## config.mk

```make
export PLATFORM = ihp-sg13g2
export DESIGN_NAME = pwm_leds_flat
export DESIGN_NICKNAME = d
export VERILOG_FILES = /design/src/rtl/pwm_leds_if.sv /design/src/rtl/pwm_leds.sv /design/src/flat_wrapper.sv
export SDC_FILE = /design/constraint.sdc
export NUM_CORES = 1
export LEC_CHECK = 0
export BUFFER_PORTS_ARGS = -buffer_cell sg13g2_buf_2
export CORE_MARGIN = 20
export CORE_UTILIZATION = 56
export CTS_BUF_LIST = sg13g2_buf_8
export DETAILED_ROUTE_END_ITERATION = 10
export GPL_TIMING_DRIVEN = 0
export MAX_ROUTING_LAYER = Metal4
export PLACE_DENSITY = 0.82
export SYNTH_ARGS = -nofsm -noshare
export SYNTH_HDL_FRONTEND = slang
export SYNTH_SLANG_ARGS = --single-unit
```

## constraint.sdc

```tcl
create_clock -name clk -period 3.1 [get_ports clk]
set_input_delay 0.775 -clock clk [delete_from_list [all_inputs] [get_ports clk]]
set_output_delay 0.775 -clock clk [all_outputs]
set_load 0.01 [all_outputs]
```

## src/rtl/pwm_leds_if.sv

```systemverilog
// Peripheral bus bundle between the CPU and the LED controller.
// Latency: read_data/response are combinational from the request.
// Backpressure: none; every access completes in the cycle it is issued.
interface pwm_leds_if;
    logic        read;
    logic        write;
    logic [31:0] address;
    logic [31:0] write_data;
    logic [31:0] read_data;
    logic        response;

    modport master (
        output read, write, address, write_data,
        input  read_data, response
    );

    modport slave (
        input  read, write, address, write_data,
        output read_data, response
    );
endinterface

```

## src/rtl/pwm_leds.sv

```systemverilog
// Memory-mapped LED controller: per-channel enable, PWM brightness, optional blink (LEDS_BLINK_EN).
// Latency: reads combinational, writes land on the edge, leds follow one edge later.
// Backpressure: none; response = read | write every cycle, zero wait states.
module pwm_leds #(
    parameter int NUM_LEDS   = 8,
    parameter int PWM_BITS   = 8,
    parameter int ACTIVE_LOW = 1
) (
    input  logic                clk,
    input  logic                reset,
    pwm_leds_if.slave           bus,
    output logic [NUM_LEDS-1:0] leds
);

    localparam logic [NUM_LEDS-1:0] DARK = (ACTIVE_LOW != 0) ? '1 : '0;

    localparam logic [4:0] IDX_OUT    = 5'd0;
    localparam logic [4:0] IDX_MASK   = 5'd1;
    localparam logic [4:0] IDX_PERIOD = 5'd2;
    localparam logic [4:0] IDX_STATUS = 5'd3;
    localparam int         IDX_DUTY0  = 8;

    logic [4:0]          idx;
    logic [NUM_LEDS-1:0] out_q;
    logic [PWM_BITS-1:0] duty_q [NUM_LEDS];
    logic [PWM_BITS-1:0] pwm_cnt;
    logic [NUM_LEDS-1:0] blink_mask;
    logic [31:0]         blink_period;
    logic                phase;
    logic [NUM_LEDS-1:0] lit;
    logic [31:0]         rd;

    assign idx = bus.address[6:2];

    // Only a handful of address/data bits are decoded; the rest are intentionally dropped.
    logic unused_bits;
    assign unused_bits = &{1'b0, bus.address, bus.write_data};

    // Channel enable and per-channel duty registers.
    always_ff @(posedge clk or posedge reset) begin
        if (reset) begin
            out_q <= '0;
            for (int i = 0; i < NUM_LEDS; i++) begin
                duty_q[i] <= '1;
            end
        end else if (bus.write) begin
            if (idx == IDX_OUT) begin
                out_q <= bus.write_data[NUM_LEDS-1:0];
            end
            for (int i = 0; i < NUM_LEDS; i++) begin
                if (idx == 5'(IDX_DUTY0 + i)) begin
                    duty_q[i] <= bus.write_data[PWM_BITS-1:0];
                end
            end
        end
    end

    // Free-running PWM counter, wraps naturally at all-ones.
    always_ff @(posedge clk or posedge reset) begin
        if (reset) begin
            pwm_cnt <= '0;
        end else begin
            pwm_cnt <= pwm_cnt + 1'b1;
        end
    end

`ifdef LEDS_BLINK_EN
    logic [NUM_LEDS-1:0] blink_mask_q;
    logic [31:0]         blink_period_q;
    logic [31:0]         prescaler;
    logic                phase_q;

    assign blink_mask   = blink_mask_q;
    assign blink_period = blink_period_q;
    assign phase        = phase_q;

    // Blink configuration registers.
    always_ff @(posedge clk or posedge reset) begin
        if (reset) begin
            blink_mask_q   <= '0;
            blink_period_q <= '0;
        end else if (bus.write) begin
            if (idx == IDX_MASK) begin
                blink_mask_q <= bus.write_data[NUM_LEDS-1:0];
            end
            if (idx == IDX_PERIOD) begin
                blink_period_q <= bus.write_data;
            end
        end
    end

    // Half-period prescaler; a period rewrite restarts the lit half immediately.
    always_ff @(posedge clk or posedge reset) begin
        if (reset) begin
            prescaler <= '0;
            phase_q   <= 1'b1;
        end else if (bus.write && (idx == IDX_PERIOD)) begin
            prescaler <= '0;
            phase_q   <= 1'b1;
        end else if (blink_period_q == 32'd0) begin
            prescaler <= '0;
            phase_q   <= 1'b1;
        end else if (prescaler == blink_period_q - 32'd1) begin
            prescaler <= '0;
            phase_q   <= ~phase_q;
        end else begin
            prescaler <= prescaler + 32'd1;
        end
    end
`else
    // Without blink hardware the lit phase is permanent and the blink registers read as zero.
    assign blink_mask   = '0;
    assign blink_period = '0;
    assign phase        = 1'b1;
`endif

    // Per-channel lit decision: enable, PWM window and blink gating.
    always_comb begin
        lit = '0;
        for (int i = 0; i < NUM_LEDS; i++) begin
            lit[i] = out_q[i]
                   & ((duty_q[i] == '1) | (pwm_cnt < duty_q[i]))
                   & (~blink_mask[i] | phase);
        end
    end

    // Registered pin drive with polarity applied.
    always_ff @(posedge clk or posedge reset) begin
        if (reset) begin
            leds <= DARK;
        end else begin
            leds <= lit ^ DARK;
        end
    end

    // Combinational read mux; returns pre-write values when read and write coincide.
    always_comb begin
        rd = '0;
        if (bus.read) begin
            case (idx)
                IDX_OUT:    rd[NUM_LEDS-1:0] = out_q;
                IDX_MASK:   rd[NUM_LEDS-1:0] = blink_mask;
                IDX_PERIOD: rd               = blink_period;
                IDX_STATUS: rd = {16'(NUM_LEDS), 8'(PWM_BITS), 7'd0, phase};
                default: begin
                    for (int i = 0; i < NUM_LEDS; i++) begin
                        if (idx == 5'(IDX_DUTY0 + i)) begin
                            rd[PWM_BITS-1:0] = duty_q[i];
                        end
                    end
                end
            endcase
        end
    end

    assign bus.read_data = rd;
    assign bus.response  = bus.read | bus.write;

endmodule
```

## src/flat_wrapper.sv

```systemverilog
// flat-port wrapper written by rule: the top's interface ports become plain ports
module pwm_leds_flat 
#(
    parameter int NUM_LEDS   = 8,
    parameter int PWM_BITS   = 8,
    parameter int ACTIVE_LOW = 1
)
  (clk, reset, leds, bus_read, bus_write, bus_address, bus_write_data, bus_read_data, bus_response);
  pwm_leds_if bus_i ();
  input  logic clk;
  input  logic reset;
  output logic [NUM_LEDS-1:0] leds;
  input wire logic [$bits(bus_i.read)-1:0] bus_read;
  input wire logic [$bits(bus_i.write)-1:0] bus_write;
  input wire logic [$bits(bus_i.address)-1:0] bus_address;
  input wire logic [$bits(bus_i.write_data)-1:0] bus_write_data;
  output wire logic [$bits(bus_i.read_data)-1:0] bus_read_data;
  output wire logic [$bits(bus_i.response)-1:0] bus_response;
  assign bus_i.read = bus_read;
  assign bus_i.write = bus_write;
  assign bus_i.address = bus_address;
  assign bus_i.write_data = bus_write_data;
  assign bus_read_data = bus_i.read_data;
  assign bus_response = bus_i.response;
  pwm_leds #(.NUM_LEDS(NUM_LEDS), .PWM_BITS(PWM_BITS), .ACTIVE_LOW(ACTIVE_LOW)) u_core (.clk(clk), .reset(reset), .bus(bus_i), .leds(leds));
endmodule
```

==> out/qor.csv, run 1 <==
metric,value,unit
status,finished with violations,
failed_checks,fanout limit,
synthCells,678,
finalNonFillerCells,795,
hold_path_class,register to register,
path_class,input port to output port,
clk_pin_slew_worst_paths,0.03,ns
postLayoutCoreUtil,65.7,%
post-route-period-util,91.5,%
globalRoute.totalOverflow,0,
syn_to_final_growth,12.1,%
path_delay_family,buffers and inverters,
critPathLaunchType,input port,
clk_latency,0.24,ns
num_antenna_cells,0,
root_buffer,buf_8,
routed-wl-metal3,10900,um
ff2ff_path_depth,10,
gp_congestion,0.673,
postCtsSetupBuffers,0,
dp_cells,770,
grtUsagemetal3,18.2,%
worst_slew_pin_slew,0.355,ns
finalClockSkew,0.0124,ns
ys_types,34,
netlist_area,0.00951,mm2
ff_latch_area,0.00431,mm2
path_cells,buf_2 -> buf_2 -> buf_1 -> buf_1 -> buf_1 -> nand2b_1 -> o21ai_1 -> nand2_1 -> o21ai_1 -> a221oi_1 -> a21oi_1 -> buf_2,
metal2_length,10500,um
via_count,5493,
finalWorstSetupSlack,0.264,ns
routed_wl,24100,um
antenna_found_initial,0,
whs_path_depth,2,
syn_area_per_cell,14.0,um2
finalHoldViolCount,0,
initial_utilization,58.6,%
core,0.0162,mm2
die_w,170,um
dieArea,0.0290,mm2
yosysWarningCount,1,
htreeDepth,4,
cp.required,2.32,ns
place_hpwl,18400,um
ff2ff_setup_slack,1.52,ns
metal2_usage,28.0,%
ys_seq_area_share,45.4,%
ys_ff_latch,88,
cp-endpoint,bus_read_data[5],
cp_slowest_stage_delay,0.17,ns
n_fill_cell,839,
pre_cts_ws,0.319,ns
hold_buffers,0,
drtIter0Drc,539,
ir_worst_vdd,4.66,mV
wire_per_inst,30.3,um
leakagePower,404,nW
io_buffers,23,
synth_top_area_share,45.4,%
multi_input_area,0.00426,mm2
dr.pass1.iters,5,
synthTopCellsByArea,"dfrbpq_1, o21ai_1, nand2_1",
grt_pass1_wl,36800,um
rsz0062_at_grt,no,
worst-path-buf-inv,6,
maxSlewHeadroom,85.8,%
grt_pass1_vias,5105,
grt_use_metal4,0.777,%
layout_min_cycle_time,2.84,ns
cp-startpoint,bus_address[2],
nets,857,
maxCapViolations,0,
max_freq,0.353,GHz
grt_usage,15.9,%
pin_count,109,
drt.antenna.violating_nets,0,
rows,33,
synth_ff_type,dfrbpq_1,
setup_viol,0,
fp.dieH,170,um
drc,0,
yosys.area.top_type,dfrbpq_1,
tns,0,ns
cts_resized,0,
viasPerCell,6.91,
arrival,2.06,ns
cts_tree,done,
power_density,283,mW/mm2
clock_sinks,88,
numCtsBuffers,17,
dr_wl_metal4,2700,um
critical_path_depth,12,
grt_max_degree,17,
worstSetupEndpointType,output port,
slew_viol_final,0,
clk_path_buf_depth,2,
r2r-start,u_core.pwm_cnt[1]$_DFF_PP0_,
cpMaxStageDelayCell,buf_1,
worstReg2RegEnd,u_core.leds[7]$_DFF_PP1_,
drv_fanout,1,
n_tap_cell,0,
drive_above_1_share,8.81,%
busiest_layer,Metal2,
cp_max_fo,8,
-- layout by cell type (no fill, tap or decap), drive strengths merged, types with 2 or more instances in the layout --
master,netlist,routed
xnor2,6,6
nand4,10,10
nor2b,3,3
nand3,14,14
a21oi,36,36
nor3,24,24
or2,14,14
tielo,1,22
a21o,5,5
inv,48,56
nor4,18,18
or3,2,2
nand2b,9,9
nor2,71,71
a221oi,11,11
buf,75,163
o21ai,101,101
dfrbpq,88,88
mux2,9,9
nand2,95,95
and2,12,12
a22oi,21,21
-- per-stage QoR --
| stage | cell area (um2) | hold WS, ns | total power, mW |
|---|---|---|---|
| final | 10700 | 0.307 | 3.02 |
| after global routing | 10700 | 0.322 | 3.13 |
| after CTS | 10700 | 0.304 | 3.01 |
| after detailed placement | 10200 | 0.289 | 2.31 |
| after global placement | 9870 | 0.291 | 2.28 |
| after floorplan | 9660 | 0.260 | 2.16 |
-- per-layer routing --
metal   vias to the layer above  share of wire, %
Metal1                     2551                 -
Metal2                     2505                44
Metal3                      437                45
Metal4                        0                11
Metal5                        -                 0
-- sequential cells by signal, indices dropped and copies added (netlist names) --
register	cells
u_core.leds	8
u_core.pwm_cnt	8
u_core.out_q	8
u_core.duty_q	64
-- how the worst min path moves through the flow --
stage                             startpoint                             to  slack, ns
2_1_floorplan    u_core.out_q[1]$_DFFE_PP0P_       u_core.leds[1]$_DFF_PP1_       0.26
3_3_place_gp   u_core.duty_q[11]$_DFFE_PP1P_  u_core.duty_q[11]$_DFFE_PP1P_       0.29
3_5_place_dp   u_core.duty_q[11]$_DFFE_PP1P_  u_core.duty_q[11]$_DFFE_PP1P_       0.29
4_1_cts        u_core.duty_q[11]$_DFFE_PP1P_  u_core.duty_q[11]$_DFFE_PP1P_       0.30
5_1_grt          u_core.pwm_cnt[0]$_DFF_PP0_    u_core.pwm_cnt[3]$_DFF_PP0_       0.32
6_report       u_core.duty_q[11]$_DFFE_PP1P_  u_core.duty_q[11]$_DFFE_PP1P_       0.31
-- final cells by class --
type / count / area share, %
Buffer: 75 / 6.16
Clock buffer: 17 / 3.76
Clock inverter: 8 / 0.409
Inverter: 48 / 2.54
Multi-Input combinational cell: 466 / 40.0
Sequential cell: 88 / 40.4
Tie cell: 22 / 1.50
Timing Repair Buffer: 71 / 5.23
-- power by group --
group | internal (mW) | switching [mW]
sequential | 1.79 | 0.153
combinational | 0.157 | 0.215
clock | 0.407 | 0.299
-- worst min-delay path: cells and delay by family, from the launching register on --
family | cells | cell delay [ns]
AOI/OAI and AO/OA | 1 | 0.04
DFF | 1 | 0.19
and+or+nand+nor | 1 | 0.04
-- synth_stat cells, types with 4 or more instances --
master	instances
xnor2_1	6
or2_1	14
dfrbpq_1	88
nand2b_1	9
nand4_1	10
nor2_1	71
a21o_1	5
nor4_1	18
buf_8	4
buf_1	54
buf_2	14
a22oi_1	21
o21ai_1	101
a21oi_1	36
nand2_2	4
and2_1	12
nor3_1	24
a221oi_1	11
mux2_1	9
inv_1	45
nand2_1	91
nand3_1	14
-- logic make-up after synthesis --
kind of cell / share of synthesized area (%)
AND/OR/NAND/NOR: 24.2
AO/OA/AOI/OAI: 17.8
buffers and inverters: 9.75
flip-flops: 45.4
multiplexers: 1.72
XOR/XNOR: 1.07
other: 0.0764
Power figures use the tool's default switching activity.
==> run 2: changes to the inputs <==
- CORE_UTILIZATION: 56 -> 55
- PLACE_DENSITY: 0.82 -> 0.8
==> run 2 against run 1 <==
The run still ends with fanout limit unresolved. Register-to-register slack improved by 0.02 ns. Global-route usage fell by 0.28 points. First-iteration DRC count rose by 16%. Power fell by 0.21%. Critical path depth fell by 1. Sequential power barely moved. Critical path type unchanged. Largest cell class unchanged.
==> out/qor.csv, run 2 (synthesis gave the netlist of run 1 again) <==
metric,value,unit
routed_wl,24200,um
drv_fanout,1,
maxSlewHeadroom,85.7,%
clk_latency,0.23,ns
cp_slowest_stage_delay,0.19,ns
cp.required,2.32,ns
maxCapViolations,0,
pre_cts_ws,0.279,ns
fp.dieH,171,um
path_cells,buf_2 -> buf_2 -> buf_1 -> buf_1 -> buf_1 -> o21ai_1 -> a22oi_1 -> nor2_1 -> nor4_1 -> nor2_1 -> buf_2,
drtIter0Drc,627,
cts_resized,0,
drc,0,
critPathLaunchType,input port,
clock_sinks,88,
dieArea,0.0294,mm2
hold_buffers,0,
finalHoldViolCount,0,
worstReg2RegEnd,u_core.leds[7]$_DFF_PP1_,
leakagePower,441,nW
tns,0,ns
syn_to_final_growth,12.3,%
ff2ff_setup_slack,1.54,ns
rows,34,
die_w,171,um
clk_pin_slew_worst_paths,0.03,ns
drt.antenna.violating_nets,0,
grt_pass1_vias,4953,
worstSetupEndpointType,output port,
n_tap_cell,0,
dr.pass1.iters,4,
finalNonFillerCells,797,
clk_path_buf_depth,2,
max_freq,0.349,GHz
cp_max_fo,8,
layout_commonest_cell,buf_1,
rsz0062_at_grt,no,
power.total,3.01,mW
initial_utilization,56.4,%
grt_usage,15.6,%
dp_cells,772,
top_register,u_core.duty_q,
via_count,5528,
root_buffer,buf_8,
post-route-period-util,92.5,%
layout_common_cells,"buf_1, o21ai_1, nand2_1, dfrbpq_1, nor2_1",
power_density,282,mW/mm2
num_antenna_cells,0,
htreeDepth,4,
place_hpwl,18500,um
whs_path_depth,2,
grt_max_degree,17,
antenna_found_initial,0,
cp-startpoint,bus_address[2],
postCtsSetupBuffers,0,
grt_pass1_wl,35800,um
r2r-start,u_core.pwm_cnt[1]$_DFF_PP0_,
hold_path_class,register to register,
io_buffers,23,
cp-endpoint,bus_read_data[7],
failed_checks,fanout limit,
cpMaxStageDelayCell,nor4_1,
cts_tree,done,
globalRoute.totalOverflow,0,
finalWorstSetupSlack,0.232,ns
ff2ff_path_depth,10,
nets,859,
core,0.0168,mm2
gp_congestion,0.655,
wire_per_inst,30.4,um
ir_worst_vdd,3.38,mV
layout_min_cycle_time,2.87,ns
n_fill_cell,888,
pin_count,109,
drive_above_1_share,8.78,%
viasPerCell,6.94,
setup_viol,0,
numCtsBuffers,17,
arrival,2.09,ns
largest_reg_flops,64,
slew_viol_final,0,
worst_slew_pin_slew,0.358,ns
path_class,input port to output port,
finalClockSkew,0.00921,ns
status,finished with violations,
[run 2: changes by cell type in the layout (fill, tap and decap cells not counted)]
| cell | previous run | this run |
|---|---|---|
| buf_1 | 102 | 104 |
[run 2: final cells by class]
type	count	area [um2]	share of cell area [%]
clock buffer	17	401	3.76
sequential	88	4310	40.4
clock inverter	8	43.5	0.408
inverter	48	270	2.53
buffer	75	657	6.15
tie	22	160	1.50
timing repair buffer	73	572	5.35
multi-input combinational	466	4260	39.9
[run 2: worst max-delay path: cells and delay by family]
family | cells | cell delay [ns]
buf+inv | 6 | 0.76
simple gates | 3 | 0.36
compound gates | 2 | 0.20
[run 2: report_power, final]
group,internal (mW),switching [mW]
sequential,1.79,0.148
clock,0.407,0.296
combinational,0.157,0.216
total,2.35,0.660
[run 2: how the worst min path moves through the flow]
stage | from | endpoint | slack (ns)
finish | u_core.duty_q[15]$_DFFE_PP1P_ | u_core.duty_q[15]$_DFFE_PP1P_ | 0.31
global route | u_core.duty_q[2]$_DFFE_PP1P_ | u_core.duty_q[2]$_DFFE_PP1P_ | 0.33
CTS | u_core.duty_q[11]$_DFFE_PP1P_ | u_core.duty_q[11]$_DFFE_PP1P_ | 0.31
detailed placement | u_core.duty_q[11]$_DFFE_PP1P_ | u_core.duty_q[11]$_DFFE_PP1P_ | 0.30
global placement | u_core.duty_q[11]$_DFFE_PP1P_ | u_core.duty_q[11]$_DFFE_PP1P_ | 0.29
floorplan | u_core.out_q[1]$_DFFE_PP0P_ | u_core.leds[1]$_DFF_PP1_ | 0.26
[run 2: layer usage]
metal | vias to the layer above | wire length (um) | track usage (%)
Metal1 | 2554 | - | -
Metal2 | 2528 | 10700 | 28.1
Metal3 | 446 | 10500 | 17.1
Metal4 | 0 | 2970 | 1.16
Metal5 | - | 0 | -
[run 2: per-stage QoR]
step | area, um2 | utilization, % | hold slack [ns]
floorplan | 9660 | - | 0.260
global placement | 9870 | 58.6 | 0.289
detailed placement | 10200 | 60.7 | 0.300
CTS | 10700 | 63.4 | 0.309
global route | 10700 | 63.4 | 0.327
finish | 10700 | 63.4 | 0.312
==> run 3: changes to the inputs <==
--- a/config.mk
+++ b/config.mk
@@ -7,4 +7,5 @@
 export LEC_CHECK = 0
 export BUFFER_PORTS_ARGS = -buffer_cell sg13g2_buf_2
+export CORE_ASPECT_RATIO = 2
 export CORE_MARGIN = 20
 export CORE_UTILIZATION = 55
==> constraint.sdc (replaced) <==
create_clock -name clk -period 3.1 [get_ports clk]
set_input_delay 0.775 -clock clk [delete_from_list [all_inputs] [get_ports clk]]
set_output_delay 0.775 -clock clk [all_outputs]
set_load 0.005 [all_outputs]
==> run 3 against run 2 <==
The flow still finishes with violations (fanout limit). Global-route usage rose by 0.68 points. Critical path type unchanged. First-iteration DRC count down 15%. Fmax up 0.82%. Design area is the same. Power is 0.18% higher. Critical path depth grew 1. Die area increased by 2.2%. Highest routed layer unchanged.
==> out/qor.csv, run 3 (synthesis gave the netlist of run 1 again) <==
metric,value,unit
cts_tree,done,
n_fill_cell,909,
drtIter0Drc,530,
clk_latency,0.24,ns
grt_max_degree,17,
cts_resized,0,
numCtsBuffers,17,
path_cells,buf_2 -> buf_2 -> buf_1 -> buf_1 -> buf_1 -> nand2b_1 -> o21ai_1 -> nand2_1 -> o21ai_1 -> a221oi_1 -> a21oi_1 -> buf_2,
pin_count,109,
cpMaxStageDelayCell,buf_1,
holdWs,0.318,ns
path_delay_family,buffers and inverters,
globalRoute.totalOverflow,0,
clk_path_buf_depth,2,
cp.required,2.32,ns
worstSetupEndpointType,output port,
top_register,u_core.duty_q,
drt.antenna.violating_nets,0,
finalWorstSetupSlack,0.255,ns
antenna_found_initial,0,
via_count,5651,
postCtsSetupBuffers,0,
postLayoutCoreUtil,63.5,%
worst-path-buf-inv,6,
place_hpwl,19800,um
drive_above_1_share,8.78,%
viasPerCell,7.09,
clock_sinks,88,
pre_cts_ws,0.309,ns
drv_fanout,1,
critPathLaunchType,input port,
finalHoldViolCount,0,
dieArea,0.0300,mm2
drc,0,
finalClockSkew,0.00412,ns
hold_path_class,register to register,
cp_slowest_stage_delay,0.18,ns
fp.dieH,226,um
rsz0062_at_grt,no,
grt_usage,16.3,%
ff_latch_area,0.00431,mm2
multi_input_area,0.00426,mm2
layout_min_cycle_time,2.84,ns
ir_worst_vdd,3.60,mV
rows,48,
leakagePower,434,nW
min_from,u_core.duty_q[10]$_DFFE_PP1P_,
power_density,283,mW/mm2
max_freq,0.352,GHz
nets,859,
maxCapViolations,0,
post-route-period-util,91.8,%
path_class,input port to output port,
num_antenna_cells,0,
arrival,2.07,ns
dp_cells,772,
cp-startpoint,bus_address[2],
htreeDepth,4,
tns,0,ns
layout_commonest_cell,buf_1,
maxSlewHeadroom,85.8,%
wire_per_inst,31.6,um
routed_wl,25200,um
r2r-start,u_core.pwm_cnt[1]$_DFF_PP0_,
grt_pass1_wl,37300,um
root_buffer,buf_8,
worst_slew_pin_slew,0.355,ns
n_tap_cell,0,
core,0.0168,mm2
clk_pin_slew_worst_paths,0.03,ns
slew_viol_final,0,
hold_buffers,0,
layout_common_cells,"buf_1, o21ai_1, nand2_1, dfrbpq_1, nor2_1",
largest_reg_flops,64,
finalNonFillerCells,797,
grt_pass1_vias,5007,
initial_utilization,56.6,%
setup_viol,0,
gp_congestion,0.738,
die_w,133,um
dr.pass1.iters,5,
status,finished with violations,
failed_checks,fanout limit,
io_buffers,23,
cp_max_fo,8,
syn_to_final_growth,12.3,%
==> run 3: worst register-to-register path, stage delays in order (launching register included) <==
cell and delay (ns):
dfrbpq_1 0.17, buf_2 0.09, buf_1 0.20, buf_2 0.14, buf_1 0.19, a22oi_1 0.12, o21ai_1 0.06, a22oi_1 0.09
nand2b_1 0.11, a221oi_1 0.17, nor2_1 0.07
==> run 3: power breakdown <==
part / total, mW / switching (mW) / internal [mW]
sequential: 1.94 / 0.154 / 1.79
clock: 0.707 / 0.299 / 0.407
combinational: 0.369 / 0.212 / 0.157
total: 3.02 / 0.665 / 2.35
==> run 3: path summary, 6_finish.rpt <==
kind	slack (ns)	cells past startpoint	to
worst min register to register	0.32	2	u_core.duty_q[10]$_DFFE_PP1P_
worst min-delay path	0.32	2	u_core.duty_q[10]$_DFFE_PP1P_
worst max-delay path	0.26	12	bus_read_data[5]
max in group asynchronous	1.54	6	u_core.duty_q[6]$_DFFE_PP1P_
worst max register to register	1.56	10	u_core.leds[7]$_DFF_PP1_
min in group asynchronous	1.11	4	u_core.duty_q[15]$_DFFE_PP1P_
==> run 3: cell type report <==
type,instances,share of cell area [%]
Clock inverter,8,0.408
Buffer,75,6.15
Clock buffer,17,3.76
Multi-Input combinational cell,466,39.9
Inverter,48,2.53
Timing Repair Buffer,73,5.35
Tie cell,22,1.50
Sequential cell,88,40.4
==> run 3: layer usage <==
layer   part of all wire (%)  wire, um  vias up  GRT usage [%]
Metal2                    46     11600     2582           31.4
Metal1                     -         -     2563              -
Metal5                     0         0        -              -
Metal3                    38      9630      506           15.1
Metal4                    15      3890        0           2.68
==> run 3: metrics by stage <==
stage / cell area (um2) / power [mW]
3_3_place_gp: 9870 / 2.28
4_1_cts: 10700 / 3.01
3_5_place_dp: 10200 / 2.31
2_1_floorplan: 9660 / 2.15
6_report: 10700 / 3.02
5_1_grt: 10700 / 3.12
